**config.mk**
```make
export PLATFORM = ihp-sg13g2
export DESIGN_NAME = regfile_seq
export DESIGN_NICKNAME = d
export VERILOG_FILES = /design/src/rtl/regfile_seq.sv
export SDC_FILE = /design/constraint.sdc
export NUM_CORES = 1
export LEC_CHECK = 0
export ABC_AREA = 1
export BUFFER_PORTS_ARGS = -buffer_cell sg13g2_buf_2
export CAP_MARGIN = 20
export CORE_ASPECT_RATIO = 0.8
export CORE_MARGIN = 35
export CORE_UTILIZATION = 35
export DETAILED_ROUTE_END_ITERATION = 7
export GPL_TIMING_DRIVEN = 0
export SLEW_MARGIN = 30
export SYNTH_ARGS = -nofsm -noshare
export SYNTH_HDL_FRONTEND = slang
export SYNTH_SLANG_ARGS = --single-unit
```
**constraint.sdc**
```tcl
create_clock -name clk -period 0.95 [get_ports clk]
set_input_delay 0.19 -clock clk [delete_from_list [all_inputs] [get_ports clk]]
set_output_delay 0.19 -clock clk [all_outputs]
set_load 0.05 [all_outputs]
```
**src/rtl/regfile_seq.sv**
```systemverilog
// regfile_seq: one-command-at-a-time sequencer for the 8-entry register file,
// handshaking with the ALU and memory and reporting busy/done/err.
module regfile_seq #(
    parameter int TIMEOUT = 15,
    parameter int CNT_W   = 4
) (
    input  logic       clk,
    input  logic       clr_n,
    input  logic       start,
    input  logic [2:0] op,
    input  logic [2:0] rd,
    input  logic [2:0] rs,
    input  logic       alu_done,
    input  logic       mem_ack,
    output logic       rf_clr,
    output logic       rf_we,
    output logic [2:0] rf_mux_sel,
    output logic [2:0] rf_read_seg,
    output logic [2:0] rf_write_seg,
    output logic       alu_go,
    output logic       mem_req,
    output logic       busy,
    output logic       done,
    output logic       err
);
    typedef enum logic [2:0] {INIT, IDLE, RD, ALU_WAIT, MEM_WAIT, WB, FIN} state_t;

    state_t           state, next;
    logic [2:0]       op_q, rd_q;
    logic [CNT_W-1:0] cnt;
    logic             err_q, waiting, acked, expired;

    always_comb begin
        next    = state;
        waiting = state == ALU_WAIT || state == MEM_WAIT;
        acked   = (state == ALU_WAIT && alu_done) || (state == MEM_WAIT && mem_ack);
        expired = cnt == CNT_W'(TIMEOUT - 1);
        case (state)
            INIT:     next = rf_clr ? IDLE : INIT;
            IDLE:     if (start) next = op == 3'd3 ? RD : op == 3'd6 ? MEM_WAIT : op == 3'd7 ? FIN : WB;
            RD:       next = ALU_WAIT;
            ALU_WAIT,
            MEM_WAIT: next = acked ? WB : expired ? FIN : state;
            WB:       next = FIN;
            FIN:      next = IDLE;
            default:  next = INIT;
        endcase
    end

    // rf_clr is registered so it stays low while reset is held and pulses once after release
    always_ff @(posedge clk or negedge clr_n) begin
        if (!clr_n) begin
            state       <= INIT;
            cnt         <= '0;
            op_q        <= '0;
            rd_q        <= '0;
            err_q       <= 1'b0;
            rf_clr      <= 1'b0;
            rf_read_seg <= '0;
        end else begin
            state  <= next;
            rf_clr <= state == INIT && !rf_clr;
            cnt    <= waiting ? cnt + 1'b1 : '0;
            err_q  <= next == FIN && state != WB;
            if (state == IDLE && start) begin
                op_q <= op;
                rd_q <= rd;
            end
            if (next == RD && state == IDLE) rf_read_seg <= rs;
        end
    end

    assign rf_we        = state == WB;
    assign rf_mux_sel   = state == WB ? op_q : 3'b111;
    assign rf_write_seg = state == WB && op_q != 3'd4 && op_q != 3'd5 ? rd_q : 3'd0;
    assign alu_go       = state == RD;
    assign mem_req      = state == MEM_WAIT;
    assign busy         = state != IDLE;
    assign done         = state == FIN;
    assign err          = err_q;
endmodule

```
# Word level (Yosys, flattened, before mapping)
# Index checks and enable logic that the tools add are counted.
# Widths: inputs -> output; s select.
dict set report totals {
  register_bits 18
  input_bits 14
  output_inout_bits 16
  wordCells 48
}
dict set report op_classes {
  add_sub_neg 1
  n_eq_ne 16
  n_mux 11
  reduce_logical 13
}
# operator n
set op_table {}
lappend op_table {{$eq 3x3->1 const B} 6}
lappend op_table {{$mux 3} 6}
lappend op_table {{$pmux 3 s6} 1}
lappend op_table {{$eq 3x2->1 const B} 4}
lappend op_table {{$ne 3x3->1 const B} 3}
lappend op_table {{$logic_and 1x1->1} 8}
lappend op_table {{$add 4x1->4 const B} 1}
lappend op_table {{$eq 4x4->1 const B} 1}
lappend op_table {{$mux 2} 2}
lappend op_table {{$mux 4} 1}
lappend op_table {{$eq 3x1->1 const B} 1}
lappend op_table {{$logic_not 3->1} 1}
lappend op_table {{$ne 3x1->1 const B} 1}
lappend op_table {{$logic_or 1x1->1} 2}
lappend op_table {{$reduce_or 2->1} 1}
lappend op_table {{$logic_not 1->1} 1}
lappend op_table {{$mux 1} 1}

# Depth between registers and ports, before layout
# Gate-level depths: netlist of the first run.
dict set report depth {
  word_depth 8
  ltp_mapped 11
  ltp_nobuf 11
}

# Worst setup path after synthesis of the first run
# Ideal clock, no wire load.
dict set report synth_timing {
  path_kind {reg2reg}
  start {reg state[0]}
  end {reg rf_read_seg[0]}
  setup_time_ns 0.121
  t_arrival_ns 1.364
  required_time_ns 0.829
  path_slack_ns -0.534
  path_stages_with_launch 10
  path_buffers 1
  path_cell_list {dfrbpq_1 > buf_16 > nor3_1 > nor2_1 > nor2b_1 > nand2_2 > nor2b_2 > nand2_2 > nand2_1 > nand2_1}
}
dict set report synth_via {
  word_cells_on_any_way 17
  cone_classes {7 x eq/ne; 4 x mux; 6 x reduce/logical}
}
# element line
set synth_rtl {}
lappend synth_rtl {{from (decl)} 28} ;# state_t state, next;
lappend synth_rtl {{from (signal assigned)} 61} ;# state <= next;
lappend synth_rtl {{$eq 3x2->1} -}
lappend synth_rtl {{named net alu_go} 20} ;# output logic alu_go,
lappend synth_rtl {{$pmux 3 s6} 38} ;# case (state)
lappend synth_rtl {{named net next[1]} 28}
lappend synth_rtl {{$eq 3x2->1} 69} ;# if (next == RD && state == IDLE) rf_read_seg <= rs;
lappend synth_rtl {{$logic_and 1x1->1} 69}
lappend synth_rtl {{to (signal assigned)} 69}
lappend synth_rtl {{to (decl)} 18} ;# output logic [2:0] rf_read_seg,
# The timed path passes the listed nets, and every way through them passes these cells.
# A chain may end at the register's enable or synchronous reset.

# Worst setup path after layout of the first run
dict set report layout_timing {
  start {reg state[0]}
  end {out rf_write_seg[0]}
}
dict set report layout_via {
  elab_chain_len 4
}
# element line
set layout_rtl {}
lappend layout_rtl {{$eq 3x3->1} 75} ;# assign rf_write_seg = state == WB && op_q != 3'd4 && op_q != 3'd5 ? rd_q : 3'd0;
lappend layout_rtl {{$logic_and 1x1->1 (2 in series)} 75}
lappend layout_rtl {{$mux 3} 75}
lappend layout_rtl {{to (decl)} 19} ;# output logic [2:0] rf_write_seg,
# No other way between the ends.

==> impl_metrics.env, run 1 <==
export IMPL_initial_utilization_pct=39.1
export IMPL_syn_inst=115
export IMPL_ys_types=20
export IMPL_route_detailed_drc=0
export IMPL_p_leak_nw=138
export IMPL_synth_xor_area_share_pct=0
export IMPL_finalInstanceArea_mm2=0.00266
export IMPL_tritoncts="built"
export IMPL_num_antenna_cells=0
export IMPL_drv_slew=0
export IMPL_coreArea_mm2=0.00446
export IMPL_dr_first_iter_drc_count=55
export IMPL_cp_max_fo=5
export IMPL_whs_ps=183
export IMPL_place_ws_ps=-511
export IMPL_maxSlewHeadroom_pct=90.6
export IMPL_synth_compound_area_share_pct=6.55
export IMPL_synth_seq_cells=18
export IMPL_violations="negative setup slack"
export IMPL_place_hpwl_mm=3.14
export IMPL_insertion_delay_ps=190
export IMPL_yosysWarningCount=1
export IMPL_r2r_start="state[0]"
export IMPL_arrival_ps=1090
export IMPL_placed_cell_area_mm2=0.00207
export IMPL_gr_total_overflow=0
export IMPL_syn2layout_area_growth_pct=52.4
export IMPL_hold_end="rf_read_seg[0]"
export IMPL_gp_congestion=0.500
export IMPL_ys_seq_area_share_pct=50.5
export IMPL_clock_path_buffers=2
export IMPL_grt_antenna_before_repair=0
export IMPL_cts_made_buffers=5
export IMPL_fp_dieW_um=149
export IMPL_routedWlPerCell_um=28.1
export IMPL_fin_crit_sh_pct=135
export IMPL_drive_above_1_share_pct=47.7
export IMPL_worstMarginPinSlew_ps=237
export IMPL_criticalPathCategory="reg -> out"
export IMPL_cts_root_buffer="buf_4"
export IMPL_cp_start_kind="flop"
export IMPL_critPathRequiredTime_ps=760
export IMPL_grt_max_degree=9
export IMPL_fillers=227
export IMPL_syn_num_nets=129
export IMPL_io_pin_count=30
export IMPL_die_area_mm2=0.0198
export IMPL_avgViaCountPerCell=5.51
export IMPL_rsz0062_at_grt="yes"
export IMPL_drt_total_wl_mm=4.88
export IMPL_worstHoldStart="rs[0]"
export IMPL_reg2reg_slack_ps=-310
export IMPL_grt_pass1_wl_mm=6.90
export IMPL_h_tree_depth=2
export IMPL_row_count=15
export IMPL_numClockSinks=18
export IMPL_grtUsageTotal_pct=3.26
export IMPL_fmax_ghz=0.781
export IMPL_vdd_drop_max_mv=13.2
export IMPL_grt_pass1_vias=970
export IMPL_tns_ps=-5080
export IMPL_critPathCaptureType="primary output"
export IMPL_holdCritPathClass="in -> reg"
export IMPL_avgSynthCellArea_um2=15.2
export IMPL_taps=0
export IMPL_fin_crit_ps=1280
export IMPL_maxCapViolations=0
export IMPL_setup_ws_ps=-330
export IMPL_r2r_cells=12
export IMPL_synth_comb_area_leader="simple AND/OR/NAND/NOR gates"
export IMPL_whs_path_depth=3
export IMPL_synth_simple_area_share_pct=31.3
export IMPL_path_clk_slew_ps=40
export IMPL_r2r_end="err"
export IMPL_drt_pass1_iterations=4
export IMPL_die_y_um=133
export IMPL_clock_skew_ps=4.78
export IMPL_run_status="finished, violations left"
export IMPL_setup_viol=22
export IMPL_hold_viol=0
export IMPL_ctsHoldBuffers=0
export IMPL_drtAntennaViolNets=0
export IMPL_nNetsFinal=187
export IMPL_drv_fanout=0
export IMPL_synthMuxAreaShare_pct=3.12
export IMPL_powerDensity_mw_per_mm2=1460
export IMPL_vias=959
export IMPL_netlist_area_mm2=0.00175
export IMPL_numPortBuffers=29
worst max-delay path: stages (launching register included):
cell,delay (ps)
dfrbpq_2,210
buf_16,80
buf_16,60
nand2_2,50
nor2_2,90
buf_1,90
o21ai_1,50
buf_4,90
nor2b_2,70
buf_8,100
power breakdown:
part	internal, mW	switching, mW	total, mW
sequential	1.45	0.146	1.59
combinational	0.917	0.969	1.89
clock	0.212	0.186	0.398
worst max-delay path by stage:
stage,start,cells past startpoint,endpoint,slack [ps]
final,state[0],9,rf_write_seg[0],-330
after detailed placement,state[0],13,rf_read_seg[1],-510
after floorplan,state[0],5,rf_write_seg[0],-240
after global placement,state[0],10,rf_read_seg[1],-150
after CTS,state[0],13,rf_read_seg[2],-260
after global routing,state[0],9,rf_write_seg[0],-390
cell families after synthesis:
logic type | count (synthesis)
simple gates | 65
buf+inv | 17
flops | 18
mux | 3
compound gates | 12
placed cells by master (no fill, tap or decap), drive strengths merged:
cell type   n
mux2        3
nor2       14
a21oi       5
nor2b       7
o21ai       7
buf        59
nand2      29
nor4        1
dfrbpq     18
nor3        6
nand2b      2
inv        17
nand3       6
state kept, by name, summed over array words and instances (netlist names):
name and flops:
cnt 4, err 1, state 3, rf_read_seg 3
rd_q 3, op_q 3, rf_clr 1
layer usage:
layer | routed length (µm) | up-vias | global-route usage [%]
Metal1 | - | 494 | -
Metal2 | 2820 | 428 | 8.85
Metal3 | 1860 | 37 | 4.54
Metal4 | 201 | 0 | 0.111
Metal5 | 0 | - | 0
per-stage QoR:
| step | instances | util (%) | total power, mW |
|---|---|---|---|
| global placement | 144 | 45.6 | 2.87 |
| CTS | 171 | 57.8 | 3.76 |
| floorplan | 115 | - | 2.56 |
| finish | 174 | 59.6 | 3.88 |
| global route | 174 | 59.6 | 4.08 |
| detailed placement | 149 | 46.4 | 2.92 |
area by class of cell:
| type | instances | area, µm² | area share, % |
|---|---|---|---|
| Multi-Input combinational cell | 80 | 800 | 30.1 |
| Clock inverter | 2 | 10.9 | 0.409 |
| Sequential cell | 18 | 887 | 33.4 |
| Clock buffer | 6 | 79.8 | 3.00 |
| Inverter | 15 | 102 | 3.82 |
| Buffer | 2 | 59.9 | 2.25 |
| Timing Repair Buffer | 51 | 720 | 27.1 |
synthesized netlist by cell type:
| library cell | n | area share [%] |
|---|---|---|
| a21oi_1 | 4 | 2.1 |
| a21oi_2 | 1 | 0.83 |
| buf_16 | 1 | 2.6 |
| buf_4 | 1 | 0.83 |
| dfrbpq_1 | 18 | 51 |
| inv_1 | 11 | 3.4 |
| inv_2 | 4 | 1.7 |
| mux2_1 | 3 | 3.1 |
| nand2_1 | 26 | 11 |
| nand2_2 | 3 | 1.9 |
| nand2b_1 | 2 | 1.0 |
| nand3_1 | 6 | 3.1 |
| nor2_1 | 12 | 5.0 |
| nor2_2 | 2 | 1.2 |
| nor2b_1 | 5 | 2.6 |
| nor2b_2 | 2 | 1.5 |
| nor3_1 | 5 | 2.6 |
| nor3_2 | 1 | 0.94 |
| nor4_1 | 1 | 0.62 |
| o21ai_1 | 7 | 3.6 |
timing repair:
item / 4_1_cts / 5_1_grt
resized for setup: 42 / 21
pin swaps: 6 / 5
endpoints found under the setup margin: 28 / 27
setup buffers: 14 / 6
Power figures use the tool's default switching activity.
==> run 2, diff against run 1 <==
--- a/config.mk
+++ b/config.mk
@@ -8,11 +8,11 @@
 export ABC_AREA = 1
 export BUFFER_PORTS_ARGS = -buffer_cell sg13g2_buf_2
 export CAP_MARGIN = 20
-export CORE_ASPECT_RATIO = 0.8
 export CORE_MARGIN = 35
-export CORE_UTILIZATION = 35
+export CORE_UTILIZATION = 40
 export DETAILED_ROUTE_END_ITERATION = 7
 export GPL_TIMING_DRIVEN = 0
+export PLACE_DENSITY = 0.67
 export SLEW_MARGIN = 30
 export SYNTH_ARGS = -nofsm -noshare
 export SYNTH_HDL_FRONTEND = slang
==> run 2 against run 1 <==
Compared with the run above: the run still ends with negative setup slack unresolved; first-iteration DRC count is 13% higher; utilization is 6.7 points higher; worst hold slack worse by 8.5 ps; die area is 6.7% lower; combinational power hardly changed; largest cell class unchanged; clock power is 26% lower; final cell count is 0.57% lower.
==> impl_metrics.env, run 2 (synthesis gave the netlist of run 1 again) <==
export IMPL_violations="negative setup slack"
export IMPL_rsz0062_at_grt="yes"
export IMPL_tritoncts="built"
export IMPL_vias=923
export IMPL_setup_ws_ps=-273
export IMPL_critPathRequiredTime_ps=1030
export IMPL_drive_above_1_share_pct=48.6
export IMPL_fillers=193
export IMPL_cpMaxStageDelayCell="dfrbpq_2"
export IMPL_numClockSinks=18
export IMPL_coreArea_mm2=0.00398
export IMPL_insertion_delay_ps=190
export IMPL_largest_reg_flops=4
export IMPL_fin_cells=173
export IMPL_cts_made_buffers=5
export IMPL_dr_first_iter_drc_count=62
export IMPL_cp_start_kind="flop"
export IMPL_criticalPathCategory="reg -> reg"
export IMPL_initial_utilization_pct=43.9
export IMPL_clock_skew_ps=3.83
export IMPL_die_y_um=136
export IMPL_dp_cells=148
export IMPL_powerDensity_mw_per_mm2=1440
export IMPL_final_cell_mix="buf_2 (25), nand2_1 (18), dfrbpq_1 (15)"
export IMPL_r2r_end="rf_read_seg[0]"
export IMPL_numPortBuffers=29
export IMPL_place_ws_ps=-533
export IMPL_drv_slew=0
export IMPL_maxSlewHeadroom_pct=90.3
export IMPL_die_area_mm2=0.0185
export IMPL_syn2layout_area_growth_pct=51.0
export IMPL_regArea_um2=887
export IMPL_place_hpwl_mm=3.25
export IMPL_worstMarginPinSlew_ps=243
export IMPL_cp_max_fo=5
export IMPL_r2r_start="state[0]"
export IMPL_crit_chain="buf_16 -> buf_16 -> nand2_2 -> nor2_2 -> buf_8 -> nor2_2 -> nor2b_2 -> nand2_2 -> nor2b_2 -> nand2_2 -> nand2_1 -> nand2_1"
export IMPL_grt_max_degree=9
export IMPL_h_tree_depth=2
export IMPL_cts_root_buffer="buf_2"
export IMPL_setup_viol=23
export IMPL_r2r_cells=12
export IMPL_run_status="finished, violations left"
export IMPL_maxCapViolations=0
export IMPL_avgViaCountPerCell=5.34
export IMPL_whs_path_depth=3
export IMPL_max_flop_register="cnt"
export IMPL_fp_dieW_um=136
export IMPL_slowest_delay_ps=220
export IMPL_critPathCaptureType="flop"
export IMPL_hold_viol=0
export IMPL_p_leak_nw=108
export IMPL_drt_pass1_iterations=4
export IMPL_nNetsFinal=186
export IMPL_grt_pass1_wl_mm=6.18
export IMPL_cpMostUsedCell="nand2_2"
export IMPL_drv_fanout=0
export IMPL_num_antenna_cells=0
export IMPL_worstHoldStart="rs[1]"
export IMPL_drt_total_wl_mm=4.42
export IMPL_gp_congestion=0.506
export IMPL_multi_input_area_um2=802
export IMPL_path_clk_slew_ps=60
export IMPL_cp_buffers_inverters=3
export IMPL_clock_path_buffers=2
export IMPL_row_count=16
export IMPL_fin_crit_ps=1220
export IMPL_grt_pass1_vias=937
export IMPL_fin_crit_sh_pct=129
export IMPL_route_detailed_drc=0
export IMPL_grt_antenna_before_repair=0
export IMPL_layout_commonest_cell="buf_2"
export IMPL_hold_end="rf_read_seg[1]"
export IMPL_drtAntennaViolNets=0
export IMPL_grtUsageTotal_pct=3.15
export IMPL_arrival_ps=1300
export IMPL_fmax_ghz=0.818
export IMPL_gr_total_overflow=0
export IMPL_taps=0
export IMPL_routedWlPerCell_um=25.5
export IMPL_holdCritPathClass="in -> reg"
export IMPL_reg2reg_slack_ps=-270
export IMPL_vdd_drop_max_mv=12.7
export IMPL_critPathTopFamily="simple AND/OR/NAND/NOR gates"
export IMPL_io_pin_count=30
-- run 2: cell count changes in the layout (fill, tap and decap cells not counted), sizes merged --
cell and change:
buf -1
-- run 2: how the worst max path moves through the flow --
stage,depth (start not counted),endpoint,start
floorplan,5,rf_write_seg[0],state[0]
global placement,10,rf_read_seg[0],state[0]
detailed placement,13,rf_read_seg[0],state[0]
CTS,8,rf_write_seg[0],state[0]
global route,11,rf_read_seg[0],state[0]
finish,12,rf_read_seg[0],state[0]
-- run 2: routing by layer --
layer / up-vias / routed length, µm / GRT usage [%]
Metal3: 21 / 1950 / 5.34
Metal1: 491 / - / -
Metal4: 0 / 98 / 0
Metal2: 411 / 2370 / 7.46
Metal5: - / 0 / 0
-- run 2: repair_timing --
action                     CTS  global route
gates cloned                 0             0
gates resized for setup     34            23
hold buffers                 0             0
pin swaps                    5             6
setup endpoints to repair   24            25
setup buffers               11             6
-- run 2: worst min-delay path, delay by kind of cell --
kind | cells | cell delay (ps)
buf+inv | 1 | 60
simple gates | 2 | 90
-- run 2: final cells by class --
| class | instances | share of cell area (%) |
|---|---|---|
| plain buffers | 2 | 2.27 |
| clock buffers | 6 | 2.00 |
| clock inverters | 2 | 0.413 |
| inverters | 15 | 3.58 |
| multi-input cells | 80 | 30.4 |
| flip-flops and latches | 18 | 33.7 |
| repair buffers | 50 | 27.7 |
-- run 2: where the power goes --
part	switching, mW	internal [mW]
Clock	0.172	0.123
Sequential	0.153	1.44
Combinational	0.939	0.962
Total	1.26	2.53
-- run 2: metrics by stage --
| step | hold WS, ps | setup TNS (ps) | instance area (µm²) | utilization, % | power (mW) |
|---|---|---|---|---|---|
| after floorplan | 258 | -2180 | 1770 | - | 2.56 |
| after global placement | 256 | -929 | 2040 | 51.2 | 2.86 |
| after detailed placement | 269 | -6000 | 2060 | 51.9 | 2.92 |
| after CTS | 167 | -3660 | 2450 | 61.6 | 3.58 |
| after global routing | 164 | -5970 | 2640 | 66.3 | 3.97 |
| final | 174 | -4500 | 2640 | 66.3 | 3.79 |
